===== src/rtl/muller_c_hs_seq.sv =====
// muller_c_hs_seq: sequences 4-phase handshakes through an external Muller C-element.
// Optional b_out skew with early-fire detection: define MULLER_C_HS_SEQ_SKEW_EN.
module muller_c_hs_seq #(
    parameter int SYNC_STAGES = 2,
    parameter int TIMEOUT     = 255
) (
    input  logic       clk,
    input  logic       rst_n,
    input  logic       start,
    input  logic       clr,
    input  logic [7:0] n_cycles,
    input  logic [2:0] skew,
    input  logic       c_in,
    output logic       a_out,
    output logic       b_out,
    output logic       busy,
    output logic       done,
    output logic [1:0] err,
    output logic [7:0] count
);
    localparam logic [7:0] TMO_LAST = 8'(TIMEOUT - 1);
    localparam logic [1:0] ERR_NONE = 2'b00;
    localparam logic [1:0] ERR_TMO  = 2'b01;

    typedef enum logic [2:0] {
        IDLE,
        RISE,
        FALL,
        DONE,
        ERR
    } state_t;

    state_t state, state_n;

    logic [SYNC_STAGES-1:0] sync_q;
    logic                   c_s;
    logic [7:0]             target, target_n;
    logic [7:0]             count_n, count_inc;
    logic [7:0]             timer, timer_n;
    logic [1:0]             err_n;
    logic                   a_n, b_n;
    logic                   timed_out;

`ifdef MULLER_C_HS_SEQ_SKEW_EN
    localparam logic [1:0] ERR_EARLY = 2'b10;
    logic [2:0] skew_q, skew_n;
`else
    logic skew_unused;
    assign skew_unused = ^skew;
`endif

    assign c_s       = sync_q[SYNC_STAGES-1];
    assign count_inc = count + 8'd1;
    assign timed_out = (timer == TMO_LAST);
    assign busy      = (state == RISE) || (state == FALL);
    assign done      = (state == DONE);

    always_ff @(posedge clk or negedge rst_n) begin
        if (!rst_n) begin
            sync_q <= '0;
        end else begin
            sync_q <= {sync_q[SYNC_STAGES-2:0], c_in};
        end
    end

    always_ff @(posedge clk or negedge rst_n) begin
        if (!rst_n) begin
            state  <= IDLE;
            a_out  <= 1'b0;
            b_out  <= 1'b0;
            err    <= ERR_NONE;
            count  <= '0;
            target <= '0;
            timer  <= '0;
`ifdef MULLER_C_HS_SEQ_SKEW_EN
            skew_q <= '0;
`endif
        end else begin
            state  <= state_n;
            a_out  <= a_n;
            b_out  <= b_n;
            err    <= err_n;
            count  <= count_n;
            target <= target_n;
            timer  <= timer_n;
`ifdef MULLER_C_HS_SEQ_SKEW_EN
            skew_q <= skew_n;
`endif
        end
    end

    always_comb begin
        state_n  = state;
        count_n  = count;
        target_n = target;
        err_n    = err;
        timer_n  = timer + 8'd1;
`ifdef MULLER_C_HS_SEQ_SKEW_EN
        skew_n   = skew_q;
`endif
        unique case (state)
            IDLE: begin
                if (start && !c_s) begin
                    count_n  = '0;
                    target_n = n_cycles;
                    state_n  = (n_cycles == 8'd0) ? DONE : RISE;
                end
            end
            RISE: begin
`ifdef MULLER_C_HS_SEQ_SKEW_EN
                // b_out still lagging: hold the timer, any fire is premature
                if (!b_out) begin
                    timer_n = '0;
                    skew_n  = skew_q - 3'd1;
                    if (c_s) begin
                        state_n = ERR;
                        err_n   = ERR_EARLY;
                    end
                end else
`endif
                if (c_s) begin
                    state_n = FALL;
                end else if (timed_out) begin
                    state_n = ERR;
                    err_n   = ERR_TMO;
                end
            end
            FALL: begin
                if (!c_s) begin
                    count_n = count_inc;
                    state_n = (count_inc == target) ? DONE : RISE;
                end else if (timed_out) begin
                    state_n = ERR;
                    err_n   = ERR_TMO;
                end
            end
            DONE: begin
                state_n = IDLE;
            end
            ERR: begin
                if (clr) begin
                    state_n = IDLE;
                    err_n   = ERR_NONE;
                end
            end
            default: begin
                state_n = IDLE;
            end
        endcase

        if (state_n != state || !(state_n inside {RISE, FALL})) begin
            timer_n = '0;
        end

        a_n = (state_n == RISE);
        b_n = a_n;
`ifdef MULLER_C_HS_SEQ_SKEW_EN
        if (state_n == RISE) begin
            if (state != RISE) begin
                skew_n = skew;
                b_n    = (skew == 3'd0);
            end else begin
                b_n = b_out || (skew_q <= 3'd1);
            end
        end
`endif
    end
endmodule


===== config.mk =====
export PLATFORM = ihp-sg13g2
export DESIGN_NAME = muller_c_hs_seq
export DESIGN_NICKNAME = d
export VERILOG_FILES = /design/src/rtl/muller_c_hs_seq.sv
export SDC_FILE = /design/constraint.sdc
export NUM_CORES = 1
export LEC_CHECK = 0
export BUFFER_PORTS_ARGS = -buffer_cell sg13g2_buf_2
export CAP_MARGIN = 20
export CORE_MARGIN = 24
export CORE_UTILIZATION = 47
export DETAILED_ROUTE_END_ITERATION = 7
export GPL_TIMING_DRIVEN = 0
export MAX_ROUTING_LAYER = Metal4
export PLACE_DENSITY = 0.71
export SLEW_MARGIN = 5
export SYNTH_ARGS = -nofsm -noshare
export SYNTH_HDL_FRONTEND = slang
export SYNTH_SLANG_ARGS = --single-unit

===== constraint.sdc =====
create_clock -name clk -period 1.3 [get_ports clk]
set_clock_uncertainty 0.05 [all_clocks]
set_input_delay 0.39 -clock clk [delete_from_list [all_inputs] [get_ports clk]]
set_output_delay 0.39 -clock clk [all_outputs]
set_load 0.01 [all_outputs]

* Word level (Yosys, flattened, before mapping) *
Index checks and enable logic that the tools add are counted.

operators by class
  bitwise gates (word level) = 0
  magnitude comparators = 0
  divide/modulo/power cells = 0
  eq/ne operators = 14
  $add $sub $neg = 2
  reductions and logical operators = 13
  multiply operators = 0
  shifts and indexed selects = 0
  mux-type cells = 17

operator list
  operator                                       number
  2-to-1 mux 8 bit                               3
  adder 8 x 1 -> 8 bit, second input constant    2
  case mux 8 bit (2 select lines)                1
  2-to-1 mux 3 bit                               5
  2-to-1 mux 2 bit                               6
  case mux 3 bit (4 select lines)                1
  != test 2 bit, second input constant           5
  == test 3 x 2 -> 1 bit, second input constant  3
  == test 8 bit                                  1
  == test 8 bit, second input constant           1
  zero test 8 bit                                1
  == test 3 x 1 -> 1 bit, second input constant  2
  case mux 2 bit (3 select lines)                1
  AND reduction 4 bit                            1
  nonzero test 2 bit                             2
  == test 3 bit, second input constant           1
  zero test 3 bit                                1
  != test 3 bit                                  1
  AND reduction 3 bit                            1
  nonzero test 3 bit                             1
  zero test 1 bit                                2
  logical OR 1 bit                               2
  AND reduction 2 bit                            1
  logical AND 1 bit                              1

storage, ports and cells
  output and inout port bits = 14
  register bits = 32
  RAM bits = 0
  ROM bits = 0
  input bits = 16
  memories kept = 0
  logic and storage cells = 53
  bits in latches = 0

* Longest topological paths before layout *
Gate-level depths: netlist of run 1.

  depth in word-level cells = 10
  gate-level depth with buffers = 7
  depth with buffers taken out = 6

* Least setup slack after synthesis of run 1 *
No wires, ideal clock.

  path kind = flip-flop to flip-flop
  from = register count[0]
  to = register b_out
  cell stages (with the launch flop) = 7
  path slack = 0.065 ns
  data arrival time = 1.067 ns
  period minus slack after synthesis = 1.235 ns
  data required time = 1.132 ns
  path buffers = 0
  cell sequence = dfrbpq_1 nand4_1 nor3_2 xnor2_1 a21oi_1 a221oi_1 and2_1

between the ends
  cells in the longest elaborated chain, start to end = 6

RTL lines
  item                             RTL line  source
  start, declared                  19        output logic [7:0] count
  start signal, assigned           83        count <= count_n;
  adder 8 x 1 -> 8 bit             53        assign count_inc = count + 8'd1;
  == test 8 bit                    131       state_n = (count_inc == target) ? DONE : RISE;
  2-to-1 mux 2 bit                 131
  2-to-1 mux 3 bit                 129       if (!c_s) begin
  case mux 3 bit (4 select lines)  101       unique case (state)
  == test 3 x 1 -> 1 bit           155       a_n = (state_n == RISE);
  net a_n                          41        logic a_n, b_n;
  end signal, assigned             81        b_out <= b_n;
  end, declared                    15        output logic b_out,

The timed path passes the listed nets, and every way through them passes these cells.
A chain may end at the register's enable or synchronous reset.

* Worst setup path after layout of run 1 *
Ends and elaborated chain as after synthesis.

==> impl_metrics.xml, run 1 <==
<?xml version="1.0" encoding="UTF-8"?>
<metrics>
  <group name="cells_and_area">
    <metric name="final_common_cell" unit="">sg13g2_buf_2</metric>
    <metric name="diodes" unit="">0</metric>
    <metric name="final_nets" unit="">244</metric>
    <metric name="areaGrowthSynthToFinish" unit="%">20.8</metric>
    <metric name="layout.cells.most_common_list" unit="">sg13g2_buf_2, sg13g2_dfrbpq_1, sg13g2_o21ai_1, sg13g2_xnor2_1, sg13g2_nor2_1</metric>
    <metric name="ratio_of_cells_with_drive_above_1_in_the_final_layout" unit="">0.291</metric>
  </group>
  <group name="sta">
    <metric name="hold_viol_final" unit="">0</metric>
    <metric name="report.final.slew_viol_count" unit="">0</metric>
    <metric name="worst_hold_slack" unit="ps">148</metric>
    <metric name="max_fanout_violation_count" unit="">0</metric>
    <metric name="max_freq" unit="MHz">760</metric>
    <metric name="timing.final.ws_setup" unit="ps">-16.5</metric>
    <metric name="timing.final.setup_violations" unit="">1</metric>
    <metric name="setup_repair_after_global_routing_missed_its_margin" unit="">true</metric>
    <metric name="worst_slew_pin_slew" unit="ps">241</metric>
    <metric name="final.min_clock_period" unit="ps">1320</metric>
    <metric name="fin_setup_tns" unit="ps">-16.5</metric>
    <metric name="max-slew-margin-rel" unit="">0.904</metric>
    <metric name="period_share" unit="">1.01</metric>
  </group>
  <group name="critical_path">
    <metric name="timing.critical_path.from_type" unit="">flip-flop</metric>
    <metric name="crit_path_end_kind" unit="">flip-flop</metric>
    <metric name="regToRegStartpoint" unit="">count[0]</metric>
    <metric name="worst_path_largest_cell_delay" unit="ps">250</metric>
    <metric name="cp_max_fo" unit="">8</metric>
    <metric name="slowest_stage" unit="">sg13g2_a221oi_1</metric>
    <metric name="crit_arrival" unit="ps">1370</metric>
    <metric name="setup.worst_path.class" unit="">reg -&gt; reg</metric>
    <metric name="cp_top_family" unit="">compound AO/OA/AOI/OAI gates</metric>
    <metric name="critical_path.reg2reg.endpoint" unit="">b_out</metric>
    <metric name="timing.reg2reg.worst_path_depth" unit="">7</metric>
    <metric name="critical_path.cell_chain" unit="">buf_8, and2_2, mux2_1, a22oi_1, a21oi_1, a221oi_1, and2_1</metric>
    <metric name="reg2reg_slack" unit="ps">-20</metric>
    <metric name="worstPathBufferInverterCount" unit="">1</metric>
    <metric name="worst_ep_required_time" unit="ps">1360</metric>
    <metric name="cp_num_cells" unit="">7</metric>
  </group>
  <group name="floorplanning">
    <metric name="chipWidth" unit="um">128</metric>
    <metric name="die_y" unit="um">128</metric>
    <metric name="tap-cell-count" unit="">0</metric>
    <metric name="pin_count" unit="">30</metric>
    <metric name="initial_utilization" unit="">0.498</metric>
    <metric name="die-area" unit="um2">16400</metric>
    <metric name="core_area" unit="um2">6020</metric>
    <metric name="rows" unit="">20</metric>
  </group>
  <group name="pwr">
    <metric name="worst_voltage_drop_across_the_vdd_grid" unit="mV">11.7</metric>
    <metric name="p_leak" unit="nW">169</metric>
    <metric name="power_density" unit="nW/um2">825</metric>
  </group>
  <group name="clocking">
    <metric name="cts.sink_count" unit="">31</metric>
    <metric name="cts-buffers-inserted" unit="">9</metric>
    <metric name="cts.reportedPaths.clkPinSlew" unit="ps">40</metric>
    <metric name="clockRootBuffer" unit="">sg13g2_buf_4</metric>
    <metric name="cts_tree" unit="">built</metric>
    <metric name="cts.path.max_buffers" unit="">2</metric>
    <metric name="cts-htree-levels" unit="">3</metric>
    <metric name="cts_hold_buffers_added" unit="">0</metric>
    <metric name="source_to_sink_clock_delay_at_the_later_pin_of_the_worst_skew_pair" unit="ps">220</metric>
  </group>
  <group name="yosys">
    <metric name="netlist_instances" unit="">175</metric>
    <metric name="synth.mux.area_fraction" unit="">0.0665</metric>
    <metric name="netlist.area_leader.share" unit="">0.506</metric>
    <metric name="mappedNetlistArea" unit="um2">3000</metric>
    <metric name="post_synth_main_area_contributors" unit="">sg13g2_dfrbpq_1, sg13g2_xnor2_1, sg13g2_mux2_1</metric>
    <metric name="synth_simple_gate_area_share" unit="">0.225</metric>
    <metric name="post_synth_num_cell_types" unit="">27</metric>
    <metric name="synth_comb_area_leader" unit="">simple AND/OR/NAND/NOR gates</metric>
    <metric name="postSynth.topFlopCell" unit="">sg13g2_dfrbpq_1</metric>
    <metric name="synth_largest_area_cell" unit="">sg13g2_dfrbpq_1</metric>
    <metric name="postSynthRegisterBits" unit="">31</metric>
    <metric name="area_fraction_in_compound_gates_after_synthesis" unit="">0.0791</metric>
    <metric name="yosys.area_share.xor_xnor" unit="">0.0918</metric>
    <metric name="number_of_nets_in_the_synthesized_netlist" unit="">191</metric>
    <metric name="syn-mean-instance-area" unit="um2">17.2</metric>
    <metric name="yosysWarnings" unit="">1</metric>
    <metric name="sequential_area_share_after_synthesis" unit="">0.506</metric>
  </group>
  <group name="drt">
    <metric name="metal3_length" unit="mm">2.27</metric>
    <metric name="routed_via_count_divided_by_cell_count" unit="">6.21</metric>
    <metric name="drt_pass1_iterations" unit="">4</metric>
    <metric name="metal4RoutedLength" unit="um">234</metric>
    <metric name="route.detailed.drc" unit="">0</metric>
    <metric name="topRoutingLayerUsed" unit="">Metal4</metric>
    <metric name="antenna_violation_net_count_after_detailed_routing" unit="">0</metric>
    <metric name="drt-total-wl" unit="mm">5.77</metric>
    <metric name="total_vias_in_the_final_route" unit="">1409</metric>
    <metric name="wire_per_inst" unit="um">25.4</metric>
    <metric name="route.layer.metal2.wl" unit="mm">3.27</metric>
    <metric name="drtIter0Drc" unit="">82</metric>
  </group>
  <group name="placement">
    <metric name="buffer_ports.inserted" unit="">25</metric>
    <metric name="dp_hpwl" unit="mm">4.36</metric>
    <metric name="globalplace.congestion" unit="">0.569</metric>
  </group>
  <group name="hold_path">
    <metric name="hold_path.class" unit="">reg -&gt; reg</metric>
    <metric name="min_delay_worst_endpoint" unit="">sync_q[1]</metric>
    <metric name="timing.hold.worst.start" unit="">sync_q[0]</metric>
    <metric name="holdPathStages" unit="">0</metric>
  </group>
  <group name="grt">
    <metric name="antenna_violations_before_repair" unit="">0</metric>
    <metric name="grt_usage" unit="">0.0716</metric>
    <metric name="grt_overflow" unit="">0</metric>
    <metric name="grt_pass1_vias" unit="">1407</metric>
    <metric name="maximum_number_of_pins_on_one_net_before_global_route_repair" unit="">9</metric>
    <metric name="grt_pass1_wl" unit="mm">8.99</metric>
  </group>
  <group name="flow_run">
    <metric name="cap_violations" unit="">0</metric>
  </group>
  <group name="status">
    <metric name="run_status" unit="">finished with violations</metric>
    <metric name="failed_checks" unit="">setup timing</metric>
  </group>
</metrics>
metrics by stage:
| step | utilization | instance area [um2] | power [mW] | std cells | setup WS, ps |
|---|---|---|---|---|---|
| floorplan | - | 3000 | 2.20 | 175 | 65.3 |
| global placement | 0.536 | 3230 | 2.38 | 200 | -102 |
| detailed placement | 0.548 | 3300 | 2.44 | 210 | -271 |
| CTS | 0.588 | 3540 | 2.97 | 224 | 2.57 |
| global route | 0.602 | 3630 | 3.15 | 227 | -76.1 |
| finish | 0.602 | 3630 | 3.00 | 227 | -16.5 |
cells by family (layout without fill, tap and decap cells):
family | count (synthesis) | count (layout)
compound gates | 25 | 25
xor+xnor | 19 | 19
buf+inv | 13 | 65
flops | 31 | 31
mux | 11 | 11
other cells | 1 | 1
simple gates | 75 | 75
synth_stat cells, types with 2 or more instances:
master / count
sg13g2_buf_1: 5
sg13g2_dfrbpq_1: 31
sg13g2_or2_1: 2
sg13g2_nand2b_1: 4
sg13g2_nand2_1: 12
sg13g2_nand3_1: 8
sg13g2_nor3_1: 3
sg13g2_buf_2: 2
sg13g2_a21oi_1: 4
sg13g2_xnor2_1: 14
sg13g2_and2_1: 9
sg13g2_nand4_1: 6
sg13g2_nor2b_1: 6
sg13g2_nor2_1: 17
sg13g2_mux2_1: 11
sg13g2_nor3_2: 2
sg13g2_o21ai_1: 18
sg13g2_nor4_1: 2
sg13g2_inv_1: 6
sg13g2_xor2_1: 5
sg13g2_and4_1: 2
layout make-up:
type | instances | area (um2)
timing repair buffer | 43 | 425
fill | 324 | 2400
buffer | 6 | 65.3
multi-input combinational | 130 | 1430
tie | 1 | 7.26
clock buffer | 9 | 131
inverter | 6 | 32.7
sequential | 31 | 1530
clock inverter | 1 | 5.44
repair_timing:
item,4_1_cts,5_1_grt
setup buffers,5,3
gates resized for setup,22,11
endpoints found under the setup margin,10,4
pin swaps,4,9
registers in the layout, summed over array words and instances, names as in the netlist:
| signal | cells |
|---|---|
| target | 8 |
| err | 1 |
| count | 8 |
| b_out | 1 |
| timer | 8 |
| state | 3 |
| sync_q | 2 |
where the power goes:
part | internal (mW) | switching (mW)
Combinational | 0.422 | 0.367
Sequential | 1.59 | 0.136
Clock | 0.255 | 0.221
Total | 2.27 | 0.725
metal layers:
layer | vias up | track usage
Metal5 | - | -
Metal4 | 0 | 0.00144
Metal3 | 43 | 0.0705
Metal2 | 641 | 0.143
Metal1 | 725 | -
worst max path at each step:
stage,start,endpoint,slack [ps]
3_5_place_dp,start,timer[7],-270
2_1_floorplan,count[0],b_out,70
4_1_cts,state[1],timer[7],3
5_1_grt,count[0],b_out,-80
3_3_place_gp,count[0],b_out,-100
6_report,count[0],b_out,-20
Power figures use the tool's default switching activity.
==> run 2, diff against run 1 <==
Settings changed: CORE_MARGIN 24 to default, PLACE_DENSITY 0.71 to 0.72, SETUP_SLACK_MARGIN from default to 0.4.
==> impl_metrics.xml, run 2 (synthesis gave the netlist of run 1 again) <==
<?xml version="1.0" encoding="UTF-8"?>
<metrics>
  <group name="status">
    <metric name="run_status" unit="">finished with violations</metric>
    <metric name="failed_checks" unit="">setup timing</metric>
  </group>
  <group name="clocking">
    <metric name="cts_tree" unit="">built</metric>
    <metric name="clockRootBuffer" unit="">sg13g2_buf_4</metric>
    <metric name="cts-buffers-inserted" unit="">9</metric>
    <metric name="cts-htree-levels" unit="">3</metric>
    <metric name="cts.reportedPaths.clkPinSlew" unit="ps">40</metric>
    <metric name="source_to_sink_clock_delay_at_the_later_pin_of_the_worst_skew_pair" unit="ps">230</metric>
    <metric name="cts_hold_buffers_added" unit="">0</metric>
    <metric name="cts.sink_count" unit="">31</metric>
    <metric name="cts.path.max_buffers" unit="">2</metric>
  </group>
  <group name="sta">
    <metric name="fin_setup_tns" unit="ps">-332</metric>
    <metric name="setup_repair_after_global_routing_missed_its_margin" unit="">true</metric>
    <metric name="max-slew-margin-rel" unit="">0.888</metric>
    <metric name="final.min_clock_period" unit="ps">1430</metric>
    <metric name="max_fanout_violation_count" unit="">0</metric>
    <metric name="report.final.slew_viol_count" unit="">0</metric>
    <metric name="timing.final.setup_violations" unit="">4</metric>
    <metric name="period_share" unit="">1.10</metric>
    <metric name="worst_slew_pin_slew" unit="ps">280</metric>
    <metric name="timing.final.ws_setup" unit="ps">-127</metric>
    <metric name="hold_viol_final" unit="">0</metric>
    <metric name="max_freq" unit="MHz">701</metric>
  </group>
  <group name="critical_path">
    <metric name="critical_path.cell_chain" unit="">nand4_1, buf_4, nor3_2, xnor2_1, a21oi_1, a221oi_1, buf_1, inv_1</metric>
    <metric name="timing.critical_path.from_type" unit="">flip-flop</metric>
    <metric name="cp_max_fo" unit="">7</metric>
    <metric name="setup.worst_path.class" unit="">reg -&gt; reg</metric>
    <metric name="worstPathBufferInverterCount" unit="">3</metric>
    <metric name="slowest_stage" unit="">sg13g2_a221oi_1</metric>
    <metric name="cp_top_family" unit="">compound AO/OA/AOI/OAI gates</metric>
    <metric name="worst_ep_required_time" unit="ps">1360</metric>
    <metric name="crit_arrival" unit="ps">1490</metric>
    <metric name="worst_path_largest_cell_delay" unit="ps">260</metric>
    <metric name="crit_path_end_kind" unit="">flip-flop</metric>
  </group>
  <group name="grt">
    <metric name="antenna_violations_before_repair" unit="">0</metric>
    <metric name="grt_pass1_wl" unit="mm">9.91</metric>
    <metric name="grt_overflow" unit="">0</metric>
    <metric name="maximum_number_of_pins_on_one_net_before_global_route_repair" unit="">9</metric>
    <metric name="grt_pass1_vias" unit="">1530</metric>
    <metric name="grt_usage" unit="">0.0996</metric>
  </group>
  <group name="drt">
    <metric name="drt-total-wl" unit="mm">7.36</metric>
    <metric name="drt_pass1_iterations" unit="">4</metric>
    <metric name="routed_via_count_divided_by_cell_count" unit="">6.15</metric>
    <metric name="antenna_violation_net_count_after_detailed_routing" unit="">0</metric>
    <metric name="drtIter0Drc" unit="">98</metric>
    <metric name="wire_per_inst" unit="um">26.3</metric>
    <metric name="metal4RoutedLength" unit="um">680</metric>
    <metric name="total_vias_in_the_final_route" unit="">1722</metric>
    <metric name="route.layer.metal2.wl" unit="mm">3.85</metric>
    <metric name="route.detailed.drc" unit="">0</metric>
    <metric name="metal3_length" unit="mm">2.83</metric>
  </group>
  <group name="flow_run">
    <metric name="cap_violations" unit="">0</metric>
  </group>
  <group name="floorplanning">
    <metric name="initial_utilization" unit="">0.502</metric>
    <metric name="core_area" unit="um2">5990</metric>
    <metric name="pin_count" unit="">30</metric>
    <metric name="chipWidth" unit="um">115</metric>
    <metric name="tap-cell-count" unit="">0</metric>
    <metric name="rows" unit="">20</metric>
    <metric name="die-area" unit="um2">13200</metric>
    <metric name="die_y" unit="um">115</metric>
  </group>
  <group name="placement">
    <metric name="setup_slack_at_placement" unit="ps">-199</metric>
    <metric name="globalplace.congestion" unit="">0.619</metric>
    <metric name="buffer_ports.inserted" unit="">25</metric>
    <metric name="dp_hpwl" unit="mm">3.99</metric>
  </group>
  <group name="cells_and_area">
    <metric name="final_common_cell" unit="">sg13g2_buf_1</metric>
    <metric name="layout.cells.most_common_list" unit="">sg13g2_buf_1, sg13g2_buf_2, sg13g2_buf_8, sg13g2_o21ai_1, sg13g2_dfrbpq_1</metric>
    <metric name="areaGrowthSynthToFinish" unit="%">48.5</metric>
    <metric name="final_core_util" unit="">0.745</metric>
    <metric name="layout_top_registers" unit="">count: 8 flops, target: 8 flops, timer: 8 flops</metric>
    <metric name="final.fill_count" unit="">227</metric>
    <metric name="final_nets" unit="">294</metric>
    <metric name="ratio_of_cells_with_drive_above_1_in_the_final_layout" unit="">0.379</metric>
    <metric name="diodes" unit="">0</metric>
  </group>
  <group name="pwr">
    <metric name="worst_voltage_drop_across_the_vdd_grid" unit="mV">10.3</metric>
    <metric name="finalPower" unit="mW">3.57</metric>
    <metric name="p_leak" unit="nW">141</metric>
    <metric name="power_density" unit="nW/um2">801</metric>
  </group>
  <group name="hold_path">
    <metric name="hold_path.class" unit="">reg -&gt; reg</metric>
  </group>
</metrics>
-- run 2: final timing paths --
kind | startpoint | to | slack, ps | depth (start not counted)
setup / recovery | count[3] | state[1] | -130 | 8
hold / removal | sync_q[0] | sync_q[1] | 140 | 0
setup reg to reg | count[3] | state[1] | -130 | 8
hold reg to reg | sync_q[0] | sync_q[1] | 140 | 0
max in group asynchronous | rst_n | timer[0] | 470 | 3
min in group asynchronous | rst_n | timer[7] | 430 | 2
-- run 2: repair_timing --
| item | 4_1_cts | 5_1_grt |
|---|---|---|
| gates cloned | 0 | 0 |
| setup buffers | 32 | 25 |
| resized for setup | 41 | 38 |
| pin swaps | 14 | 16 |
| setup endpoints to repair | 42 | 42 |
-- run 2: area by class of cell --
| cell class | count | area [um2] | area share |
|---|---|---|---|
| Tie cell | 1 | 7.26 | 0.00163 |
| Inverter | 6 | 32.7 | 0.00732 |
| Timing Repair Buffer | 92 | 1150 | 0.259 |
| Multi-Input combinational cell | 130 | 1480 | 0.332 |
| Buffer | 7 | 85.3 | 0.0191 |
| Clock inverter | 1 | 5.44 | 0.00122 |
| Sequential cell | 31 | 1540 | 0.346 |
| Clock buffer | 12 | 152 | 0.0342 |
-- run 2: metal layers --
layer   global-route usage  up-vias  share of wire
Metal1                   -      827              -
Metal2               0.202      778           0.52
Metal3              0.0931      117           0.38
Metal4             0.00623        0          0.092
Metal5                   -        -              0
-- run 2: stage by stage --
| step | area, um2 | std cells | hold slack (ps) |
|---|---|---|---|
| floorplan | 3060 | 175 | 134 |
| global placement | 3290 | 200 | 136 |
| detailed placement | 3360 | 210 | 134 |
| CTS | 4020 | 255 | 145 |
| global route | 4460 | 280 | 149 |
| finish | 4460 | 280 | 145 |
-- run 2: power breakdown --
part / internal (mW) / switching, mW
clock: 0.281 / 0.231
combinational: 0.790 / 0.541
sequential: 1.59 / 0.134
total: 2.67 / 0.905
==> run 3, diff against run 2 <==
Settings changed: REMOVE_ABC_BUFFERS from default to 1.
==> impl_metrics.xml, run 3 (synthesis gave the netlist of run 1 again) <==
<?xml version="1.0" encoding="UTF-8"?>
<metrics>
  <group name="drt">
    <metric name="route.detailed.drc" unit="">0</metric>
    <metric name="drt_pass1_iterations" unit="">4</metric>
    <metric name="route.layer.metal2.wl" unit="mm">3.43</metric>
    <metric name="metal3_length" unit="mm">2.58</metric>
    <metric name="metal4RoutedLength" unit="um">769</metric>
    <metric name="wire_per_inst" unit="um">26.0</metric>
    <metric name="drtIter0Drc" unit="">274</metric>
    <metric name="drt-total-wl" unit="mm">6.78</metric>
    <metric name="routed_via_count_divided_by_cell_count" unit="">6.29</metric>
    <metric name="antenna_violation_net_count_after_detailed_routing" unit="">0</metric>
    <metric name="total_vias_in_the_final_route" unit="">1641</metric>
  </group>
  <group name="cells_and_area">
    <metric name="final.fill_count" unit="">271</metric>
    <metric name="ratio_of_cells_with_drive_above_1_in_the_final_layout" unit="">0.333</metric>
    <metric name="diodes" unit="">0</metric>
    <metric name="final_common_cell" unit="">sg13g2_buf_1</metric>
    <metric name="final_core_util" unit="">0.678</metric>
    <metric name="layout.cells.most_common_list" unit="">sg13g2_buf_1, sg13g2_buf_2, sg13g2_o21ai_1, sg13g2_dfrbpq_1</metric>
    <metric name="final_nets" unit="">278</metric>
    <metric name="areaGrowthSynthToFinish" unit="%">35.2</metric>
    <metric name="layout_top_registers" unit="">count: 8 flops, target: 8 flops, timer: 8 flops</metric>
  </group>
  <group name="sta">
    <metric name="max_freq" unit="MHz">705</metric>
    <metric name="report.final.slew_viol_count" unit="">0</metric>
    <metric name="worst_slew_pin_slew" unit="ps">230</metric>
    <metric name="setup_repair_after_global_routing_missed_its_margin" unit="">true</metric>
    <metric name="timing.final.setup_violations" unit="">3</metric>
    <metric name="hold_viol_final" unit="">0</metric>
    <metric name="timing.final.ws_setup" unit="ps">-118</metric>
    <metric name="final.min_clock_period" unit="ps">1420</metric>
    <metric name="max_fanout_violation_count" unit="">0</metric>
    <metric name="worst_hold_slack" unit="ps">144</metric>
    <metric name="period_share" unit="">1.09</metric>
    <metric name="max-slew-margin-rel" unit="">0.908</metric>
  </group>
  <group name="status">
    <metric name="failed_checks" unit="">setup timing</metric>
    <metric name="run_status" unit="">finished with violations</metric>
  </group>
  <group name="grt">
    <metric name="grt_overflow" unit="">0</metric>
    <metric name="antenna_violations_before_repair" unit="">0</metric>
    <metric name="grt_pass1_vias" unit="">1517</metric>
    <metric name="grt_pass1_wl" unit="mm">9.76</metric>
    <metric name="maximum_number_of_pins_on_one_net_before_global_route_repair" unit="">9</metric>
    <metric name="grt_usage" unit="">0.0974</metric>
  </group>
  <group name="clocking">
    <metric name="source_to_sink_clock_delay_at_the_later_pin_of_the_worst_skew_pair" unit="ps">220</metric>
    <metric name="cts-htree-levels" unit="">3</metric>
    <metric name="cts.path.max_buffers" unit="">2</metric>
    <metric name="cts_tree" unit="">built</metric>
    <metric name="cts.sink_count" unit="">31</metric>
    <metric name="cts_hold_buffers_added" unit="">0</metric>
    <metric name="cts.reportedPaths.clkPinSlew" unit="ps">40</metric>
    <metric name="cts-buffers-inserted" unit="">9</metric>
    <metric name="clockRootBuffer" unit="">sg13g2_buf_4</metric>
  </group>
  <group name="pwr">
    <metric name="worst_voltage_drop_across_the_vdd_grid" unit="mV">6.07</metric>
    <metric name="power_density" unit="nW/um2">800</metric>
    <metric name="p_leak" unit="nW">154</metric>
  </group>
  <group name="placement">
    <metric name="dp_hpwl" unit="mm">4.04</metric>
    <metric name="globalplace.congestion" unit="">0.605</metric>
    <metric name="buffer_ports.inserted" unit="">25</metric>
  </group>
  <group name="critical_path">
    <metric name="cp_max_fo" unit="">7</metric>
    <metric name="timing.reg2reg.worst_path_depth" unit="">8</metric>
    <metric name="regToRegStartpoint" unit="">count[3]</metric>
    <metric name="setup.worst_path.class" unit="">reg -&gt; reg</metric>
    <metric name="critical_path.reg2reg.endpoint" unit="">timer[7]</metric>
    <metric name="worst_ep_required_time" unit="ps">1350</metric>
    <metric name="crit_path_end_kind" unit="">flip-flop</metric>
    <metric name="timing.critical_path.from_type" unit="">flip-flop</metric>
    <metric name="crit_arrival" unit="ps">1470</metric>
    <metric name="reg2reg_slack" unit="ps">-120</metric>
  </group>
  <group name="floorplanning">
    <metric name="die_y" unit="um">115</metric>
    <metric name="core_area" unit="um2">5990</metric>
    <metric name="tap-cell-count" unit="">0</metric>
    <metric name="pin_count" unit="">30</metric>
    <metric name="die-area" unit="um2">13200</metric>
    <metric name="chipWidth" unit="um">115</metric>
    <metric name="rows" unit="">20</metric>
    <metric name="initial_utilization" unit="">0.502</metric>
  </group>
  <group name="hold_path">
    <metric name="holdPathStages" unit="">0</metric>
    <metric name="timing.hold.worst.start" unit="">sync_q[0]</metric>
    <metric name="hold_path.class" unit="">reg -&gt; reg</metric>
    <metric name="min_delay_worst_endpoint" unit="">sync_q[1]</metric>
  </group>
  <group name="flow_run">
    <metric name="cap_violations" unit="">0</metric>
  </group>
</metrics>
-- run 3: changes by cell type in the layout (fill, tap and decap cells not counted), moves of 2 or more --
cell           change
sg13g2_buf_16      -2
sg13g2_buf_8       -8
sg13g2_buf_4       -4
sg13g2_nor3_2      -2
sg13g2_buf_1       -6
sg13g2_nor3_1      +2
-- run 3: report_power, final --
group	switching [mW]	internal (mW)	total, mW
logic	0.459	0.576	1.04
registers	0.130	1.59	1.72
clock network	0.233	0.255	0.488
total	0.821	2.43	3.25
-- run 3: critical path, cell delays in order, from the launching register on --
cell,delay [ps]
sg13g2_dfrbpq_2,230
sg13g2_nand4_1,130
sg13g2_buf_2,120
sg13g2_nor3_2,140
sg13g2_xnor2_1,150
sg13g2_a21oi_2,60
sg13g2_a221oi_1,240
sg13g2_buf_1,130
sg13g2_o21ai_1,50
-- run 3: metrics by stage --
| stage | instances | power, mW | area (um2) | setup WS (ps) | setup TNS, ps |
|---|---|---|---|---|---|
| final | 261 | 3.25 | 4060 | -118 | -292 |
| after global routing | 261 | 3.40 | 4060 | -245 | -730 |
| after CTS | 243 | 3.09 | 3810 | 55.7 | 0 |
| after detailed placement | 202 | 2.40 | 3240 | -437 | -3860 |
| after global placement | 193 | 2.36 | 3180 | -306 | -2470 |
| after floorplan | 168 | 2.18 | 2950 | -41.7 | -41.7 |
-- run 3: layout make-up --
class | count | area (um2) | area share
flip-flops and latches | 31 | 1540 | 0.380
multi-input cells | 130 | 1450 | 0.357
repair buffers | 83 | 889 | 0.219
clock buffers | 9 | 131 | 0.0322
inverters | 6 | 32.7 | 0.00805
tie cells | 1 | 7.26 | 0.00179
clock inverters | 1 | 5.44 | 0.00134
-- run 3: repair_timing --
item	4_1_cts	5_1_grt
setup buffers	31	18
gates resized for setup	48	18
setup endpoints to repair	58	50
endpoints found under the hold margin	0	0
pin swaps	18	12
-- run 3: how the worst max path moves through the flow --
stage                     cells past startpoint  slack [ps]  startpoint       end
after floorplan                               5         -40       start  timer[7]
after global placement                        6        -310       start  timer[7]
after detailed placement                      9        -440    state[2]  timer[7]
after CTS                                     9          60    count[0]  state[1]
after global routing                          9        -250    count[0]  timer[7]
final                                         8        -120    count[3]  timer[7]
-- run 3: metal layers --
layer | part of all wire | up-vias | track usage
Metal3 | 0.38 | 109 | 0.0956
Metal5 | 0 | - | -
Metal2 | 0.51 | 738 | 0.194
Metal1 | - | 794 | -
Metal4 | 0.11 | 0 | 0.00293
